`src/rtl/string_hw_avalon.sv`:
```
// Avalon-MM string coprocessor: two string operands in word registers, a
// single-cycle compare/case-convert/reverse engine, and a control word.
module string_hw_avalon #(
    parameter int MAX_BLOCKS   = 2,
    parameter int ADDRESS_BITS = 4
) (
    input  logic                    clk,
    input  logic                    reset,
    input  logic                    chipselect,
    input  logic                    read,
    input  logic                    write,
    input  logic [ADDRESS_BITS:0]   address,
    input  logic [31:0]             writedata,
    output logic [31:0]             readdata
);

    localparam int NB = 4 * MAX_BLOCKS;
    localparam int AW = ADDRESS_BITS + 1;
    localparam int W  = 32 * MAX_BLOCKS;

    logic [31:0]  a [MAX_BLOCKS];
    logic [31:0]  b [MAX_BLOCKS];
    logic         go;
    logic         done;
    logic [2:0]   idx;

    logic [W-1:0] a_flat;
    logic [W-1:0] b_flat;
    logic [W-1:0] r_flat;
    logic         equal;
    logic         found;
    logic         wr;
    logic         start;
    logic [31:0]  rd;

    assign wr    = chipselect && write;
    assign start = go && !done;

    // Byte 0 (first character) sits in the top byte of the flattened operand.
    always_comb begin
        logic [7:0] ab;
        logic [7:0] bb;
        a_flat = '0;
        b_flat = '0;
        ab     = '0;
        bb     = '0;
        for (int k = 0; k < MAX_BLOCKS; k++) begin
            a_flat[32*(MAX_BLOCKS-1-k) +: 32] = a[k];
            b_flat[32*(MAX_BLOCKS-1-k) +: 32] = b[k];
        end

        found = 1'b0;
        equal = 1'b1;
        for (int i = 0; i < NB; i++) begin
            ab = a_flat[8*(NB-1-i) +: 8];
            bb = b_flat[8*(NB-1-i) +: 8];
            if (!found) begin
                if (ab != bb) begin
                    equal = 1'b0;
                    found = 1'b1;
                end else if (ab == 8'h00) begin
                    found = 1'b1;
                end
            end
        end

        r_flat = a_flat;
        case (idx)
            3'd0: begin
                r_flat    = '0;
                r_flat[0] = equal;
            end
            3'd1: begin
                for (int i = 0; i < NB; i++) begin
                    ab = a_flat[8*i +: 8];
                    if (ab >= 8'h61 && ab <= 8'h7a)
                        r_flat[8*i +: 8] = ab - 8'h20;
                end
            end
            3'd2: begin
                for (int i = 0; i < NB; i++) begin
                    ab = a_flat[8*i +: 8];
                    if (ab >= 8'h41 && ab <= 8'h5a)
                        r_flat[8*i +: 8] = ab + 8'h20;
                end
            end
            3'd3: begin
                for (int i = 0; i < NB; i++)
                    r_flat[8*(NB-1-i) +: 8] = a_flat[8*i +: 8];
            end
            default: ;
        endcase
    end

    always_ff @(posedge clk or negedge reset) begin
        if (!reset) begin
            for (int k = 0; k < MAX_BLOCKS; k++) begin
                a[k] <= '0;
                b[k] <= '0;
            end
            go   <= 1'b0;
            done <= 1'b0;
            idx  <= '0;
        end else begin
            if (wr) begin
                if (address == '0) begin
                    go  <= writedata[1];
                    idx <= writedata[4:2];
                end
                for (int k = 0; k < MAX_BLOCKS; k++) begin
                    // A host write to A loses against a result landing on the same edge.
                    if (!start && address == AW'(k + 1))
                        a[k] <= writedata;
                    if (address == AW'(k + 1 + MAX_BLOCKS))
                        b[k] <= writedata;
                end
            end
            if (start) begin
                for (int k = 0; k < MAX_BLOCKS; k++)
                    a[k] <= r_flat[32*(MAX_BLOCKS-1-k) +: 32];
                done <= 1'b1;
            end
            if (wr && address == '0 && !writedata[1])
                done <= 1'b0;
        end
    end

    always_comb begin
        rd = '0;
        if (reset && chipselect && read) begin
            if (address == '0)
                rd = {27'b0, idx, go, done};
            for (int k = 0; k < MAX_BLOCKS; k++) begin
                if (address == AW'(k + 1))
                    rd = a[k];
                if (address == AW'(k + 1 + MAX_BLOCKS))
                    rd = b[k];
            end
        end
    end

    assign readdata = rd;

endmodule

```
`config.mk`:
```
export PLATFORM = asap7
export DESIGN_NAME = string_hw_avalon
export DESIGN_NICKNAME = d
export VERILOG_FILES = /design/src/rtl/string_hw_avalon.sv
export SDC_FILE = /design/constraint.sdc
export NUM_CORES = 1
export LEC_CHECK = 0
export ABC_AREA = 1
export ABC_CLOCK_PERIOD_IN_PS = 280
export BUFFER_PORTS_ARGS = -buffer_cell BUFx4_ASAP7_75t_R
export CORE_MARGIN = 2
export CORE_UTILIZATION = 30
export CORNER = BC
export CTS_BUF_LIST = BUFx8_ASAP7_75t_R
export DETAILED_ROUTE_END_ITERATION = 8
export MAX_ROUTING_LAYER = M5
export PLACE_DENSITY = 0.54
export SYNTH_ARGS = -nofsm -noshare
export SYNTH_HDL_FRONTEND = slang
export SYNTH_SLANG_ARGS = --single-unit
export TNS_END_PERCENT = 1
```
`constraint.sdc`:
```
# times in ps, capacitances in fF
create_clock -name clk -period 280 [get_ports clk]
set_clock_uncertainty 15 [all_clocks]
set_input_delay 56 -clock clk [delete_from_list [all_inputs] [get_ports clk]]
set_output_delay 56 -clock clk [all_outputs]
set_load 2 [all_outputs]
```
==> results of run 1 <==
## cell type report
cell class              count  area share
clock inverters            14    0.006380
well taps                 158     0.02800
tie cells                 133     0.03535
inverters                 196     0.05334
flip-flops and latches    133      0.3064
clock buffers              18     0.01914
repair buffers            119     0.07611
multi-input cells         723      0.4753
## kinds of logic (layout without fill, tap and decap cells)
group,Yosys count,after routing,share of synthesized area
simple gates,296,296,0.1907
compound gates,347,347,0.2672
buf+inv,251,347,0.09136
fa+ha+maj,7,7,0.01013
xor+xnor,73,73,0.08299
flops,133,133,0.3574
other cells,1,133,0.0003100
## power breakdown
group / switching (W) / internal (W) / total (W)
clock: 0.000315 / 0.000314 / 0.000629
combinational: 0.000523 / 0.000612 / 0.00113
sequential: 0.000264 / 0.000838 / 0.00110
total: 0.00110 / 0.00176 / 0.00287
## cell usage in the layout (no fill, tap or decap), types with 4 or more instances in the layout
cell type,n
AND2x2,14
AND3x1,31
AND4x1,7
AND5x1,6
AO21x1,144
AO221x1,28
AO22x1,94
AOI21x1,8
BUFx3,29
BUFx4,71
BUFx6f,15
BUFx8,18
DFFASRHQNx1,133
FAx1,7
INVx1,186
INVx2,14
INVx4,4
NAND2x1,58
NAND2x2,4
NOR2x1,152
NOR2x2,6
OA211x2,6
OA21x2,54
OAI21x1,10
OR4x1,5
OR5x1,4
TIEHIx1,133
XNOR2x2,34
XOR2x2,39
## through the flow
step                cells  setup TNS, ps  total power [W]  utilization
finish               1494              0         0.002866       0.3572
global route         1494         -18.29         0.002963       0.3572
CTS                  1485         -9.837         0.002847       0.3539
detailed placement   1452         -8.632         0.002214       0.3444
global placement     1452         -7.021         0.002211       0.3444
floorplan            1240              0         0.002014            -
## worst max path at each step
| stage | startpoint | endpoint | slack (ps) | depth (start not counted) |
|---|---|---|---|---|
| 5_1_grt | address[3] | readdata[20] | -2 | 8 |
| 3_3_place_gp | address[2] | readdata[2] | -7 | 9 |
| 4_1_cts | address[2] | readdata[2] | -6 | 9 |
| 2_1_floorplan | idx[1] | a[15] | 15 | 9 |
| 3_5_place_dp | address[2] | readdata[2] | -8 | 9 |
| 6_report | address[3] | readdata[20] | 0.5 | 8 |
## metal layers
layer	part of all wire	vias up	wire length [um]	GRT usage
M7	0	-	0	-
M6	0	0	0	-
M5	0.025	0	103	0.01922
M4	0.076	74	311	0.01588
M3	0.48	558	1962	0.1419
M2	0.42	6413	1736	0.1801
M1	-	3968	-	-
## flip-flops by register name, summed over array words and instances (netlist names)
signal and count:
a 64, go 1, done 1, b 64, idx 3
## repair_timing
item	4_1_cts	5_1_grt
hold buffers	0	0
gates cloned	0	2
resized for setup	3	20
endpoints found under the setup margin	4	31
pin swaps	0	6
setup buffers	1	7
==> flow_summary.ini, run 1 <==
[cells_and_area]
seqCellArea_um2 = 50.42
fin_area_um2 = 164.6
multi_input_area_um2 = 78.21
fin_nets = 1372
fillerInstances = 2356
diodes = 0
drive_above_1_share = 0.2433
area_growth_pct = 16.64

[synthesis]
syn_avg_cell_area_um2 = 0.1273
yosys_most_used_dff = DFFASRHQNx1
synthTopCellsByCount = 191 x INVx1, 156 x NOR2x1, 144 x AO21x1
synth_area_leaders = DFFASRHQNx1 36%, NOR2x1 9.7%, AO21x1 8.9%, AO22x1 8.8%, INVx1 5.9%
yosys_warnings = 1
synth.top_cell.area_share = 0.3574
ys_types = 33
synth_top_cell_by_area = DFFASRHQNx1
async_flop_share = 1.000
synth.ff_latch_count = 133
seq_area_frac_synth = 0.3574
netlist_area_um2 = 141.1
yosysMostFrequentCell = INVx1
syn_inst = 1108

[clock_network]
numCtsBuffers = 17
cts_tree = built
clockBufferDepth = 2
clk_latency_ps = 50
clock_sinks = 133
clkTransAtPathRegs_ps = 12
cts_max_level = 4
cts-root-buf = BUFx8

[critical_path]
cpLargestDelayFamily = buffers and inverters
crit_path_top_delay_cell = AO22x1
rr_worst_depth = 9
worst_setup_path_start_kind = primary input
critPathCaptureType = output pin
required_ps = 209
r2r_slack_ps = 15
cp_cell_sequence = BUFx4, NOR2x2, NAND2x2, NOR2x2, BUFx3, AO22x1, OA21x2, BUFx4
r2r-start = idx[0]
path_buf_inv = 3
arrival_ps = 208
worstSetupPathType = in2out
r2r_end = a[47]
max_stage_delay_ps = 25
cp_max_fo = 18

[pwr]
powerDensity_nw_per_um2 = 17410
leakage_nw = 89.48
ir_drop_v = 0.003697

[drt]
drt-wirelength-per-cell_um = 2.753
vias = 11013
drt_iter0_drc = 294
routed_via_density = 7.371
drc = 0
totalWireLength_um = 4113
ant_nets = 0
first_pass_iters = 4

[sta]
hold_violations = 0
hold_ws_ps = 12.21
grt_setup_unrepaired = yes
setup_slack_ps = 0.5468
slew_headroom = 0.1757
fin_crit_sh = 0.9980
worst_pin_slew_ps = 263.8
max_freq_mhz = 3578
drv_slew = 0
fin_crit_ps = 279.5
setup_violations = 0

[placement]
routabilityCongestion = 0.6538
hpwl_um = 3044
io_buffers = 73
place_area_um2 = 158.7
place_ws_ps = -8.467

[hold_path]
hold_path_class = in2async

[floorplan]
die-height_um = 25.69
io_pins = 74
core_region_area_um2 = 460.7
die_x_um = 25.69
die_area_um2 = 659.7
initial_core_util = 0.3062
num_rows = 79

[grt]
grt-ovfl-total = 0
grt_start_max_net_pins = 107
grt_pass1_vias = 9709
track_usage = 0.09534
grt_first_pass_wirelength_um = 5964

[status]
status = complete, no violations

[flow_run]
maxCapViolCount = 0
Power figures use the tool's default switching activity.
==> run 2: changes to the inputs <==
- ABC_CLOCK_PERIOD_IN_PS: 280 -> 312
- CORE_ASPECT_RATIO: default -> 1.25
- PLACE_DENSITY: 0.54 -> 0.53
- clock period: 280 -> 312 ps (I/O delays scaled with it)
==> run 2 against run 1 <==
Via count is 3.2% lower. Global-route usage increased by 0.11 points. Count of clock-buffer cells in the layout increased by 4. Critical path type unchanged. Largest cell class unchanged.
==> flow_summary.ini, run 2 (synthesis gave the netlist of run 1 again) <==
[drt]
drt-wirelength-per-cell_um = 2.726
ant_nets = 0
first_pass_iters = 4
drc = 0
totalWireLength_um = 4081
drt_iter0_drc = 325
vias = 10657
wl_m3_um = 2196
routed_via_density = 7.119
m2_length_um = 1486
m4WireLength_um = 271

[sta]
worst_pin_slew_ps = 152.0
tns_ps = 0
fin_crit_ps = 298.7
grt_setup_unrepaired = no
drv_slew = 0
slew_headroom = 0.5250
max_freq_mhz = 3347
hold_ws_ps = 18.64
fin_crit_sh = 0.9575
setup_violations = 0
hold_violations = 0

[critical_path]
worst_setup_path_start_kind = primary input
r2r_slack_ps = 25
cp_max_fo = 10
r2r-start = idx[1]
required_ps = 235
critPathCaptureType = output pin
arrival_ps = 221
r2r_end = a[55]
worstSetupPathType = in2out
rr_worst_depth = 10

[placement]
place_area_um2 = 158.5
routabilityCongestion = 0.6446
io_buffers = 73
hpwl_um = 3116

[pwr]
powerDensity_nw_per_um2 = 15870
leakage_nw = 86.96
ir_drop_v = 0.004639

[flow_run]
maxCapViolCount = 0

[hold_path]
min_path_cells = 2
holdCritStartpoint = writedata[2]
hold_path_class = in2reg
holdPathEnd = idx[0]

[clock_network]
numCtsBuffers = 17
hold_buffers = 0
cts_max_level = 4
clkTransAtPathRegs_ps = 13
cts_resized = 0
clockBufferDepth = 2
clk_latency_ps = 51
cts_tree = built
cts-root-buf = BUFx8
clock_sinks = 133
cts_setup_buffers = 0

[grt]
grt_first_pass_wirelength_um = 5965
grt_pass1_vias = 9700
grt_start_max_net_pins = 61
grt-ovfl-total = 0
track_usage = 0.09646

[cells_and_area]
final_common_cell = INVx1
top_regs = a: 64 flops, b: 64 flops, idx: 3 flops
drive_above_1_share = 0.2214
fin_area_um2 = 163.1
area_growth_pct = 15.59
fin_util = 0.3510
fillerInstances = 2401
diodes = 0
fin_nets = 1355
layout_common_cells = 195 x INVx1, 156 x NOR2x1, 144 x AO21x1

[floorplan]
num_rows = 89
io_pins = 74
die_area_um2 = 660.8
die-height_um = 28.24
initial_core_util = 0.3037
die_x_um = 23.40
core_region_area_um2 = 464.5

[status]
status = complete, no violations
-- run 2: power by group --
part | switching [W] | total, W | internal, W
registers | 0.000240 | 0.000992 | 0.000752
clock network | 0.000269 | 0.000599 | 0.000331
logic | 0.000462 | 0.000996 | 0.000534
-- run 2: per-stage QoR --
step                      setup slack [ps]  std cells  total power [W]
final                                13.26       1497         0.002587
after global routing                 7.324       1497         0.002672
after CTS                            12.34       1497         0.002593
after detailed placement             12.91       1465         0.001996
after global placement               12.69       1465         0.001992
after floorplan                      26.54       1240         0.001807
-- run 2: final cells by class --
class | count | area (um2) | share of cell area
inverter | 196 | 8.690 | 0.05329
multi-input combinational | 723 | 77.84 | 0.4774
timing repair buffer | 102 | 10.57 | 0.06482
clock buffer | 22 | 3.849 | 0.02361
tap | 178 | 5.190 | 0.03183
tie | 133 | 5.817 | 0.03568
sequential | 133 | 50.42 | 0.3092
clock inverter | 10 | 0.6853 | 0.004202
-- run 2: worst max-delay path, cell delays in order --
cell and delay [ps]:
BUFx4 16, NOR2x1 12, NAND2x1 14, NOR2x1 17, BUFx3 23, AND2x2 19
AO221x1 21, OA21x2 17, BUFx4 19
-- run 2: worst max-delay path by stage --
stage	end	slack, ps	startpoint
after floorplan	a[15]	27	idx[1]
after global placement	readdata[2]	13	address[2]
after detailed placement	readdata[2]	13	address[2]
after CTS	readdata[2]	12	address[2]
after global routing	readdata[2]	7	address[2]
final	readdata[2]	13	address[2]
-- run 2: metal layers --
layer	vias up	share of wire	GRT usage
M7	-	0	-
M6	0	0	-
M5	0	0.031	0.02101
M4	81	0.066	0.01709
M3	523	0.54	0.1648
M2	6118	0.36	0.1542
M1	3935	-	-
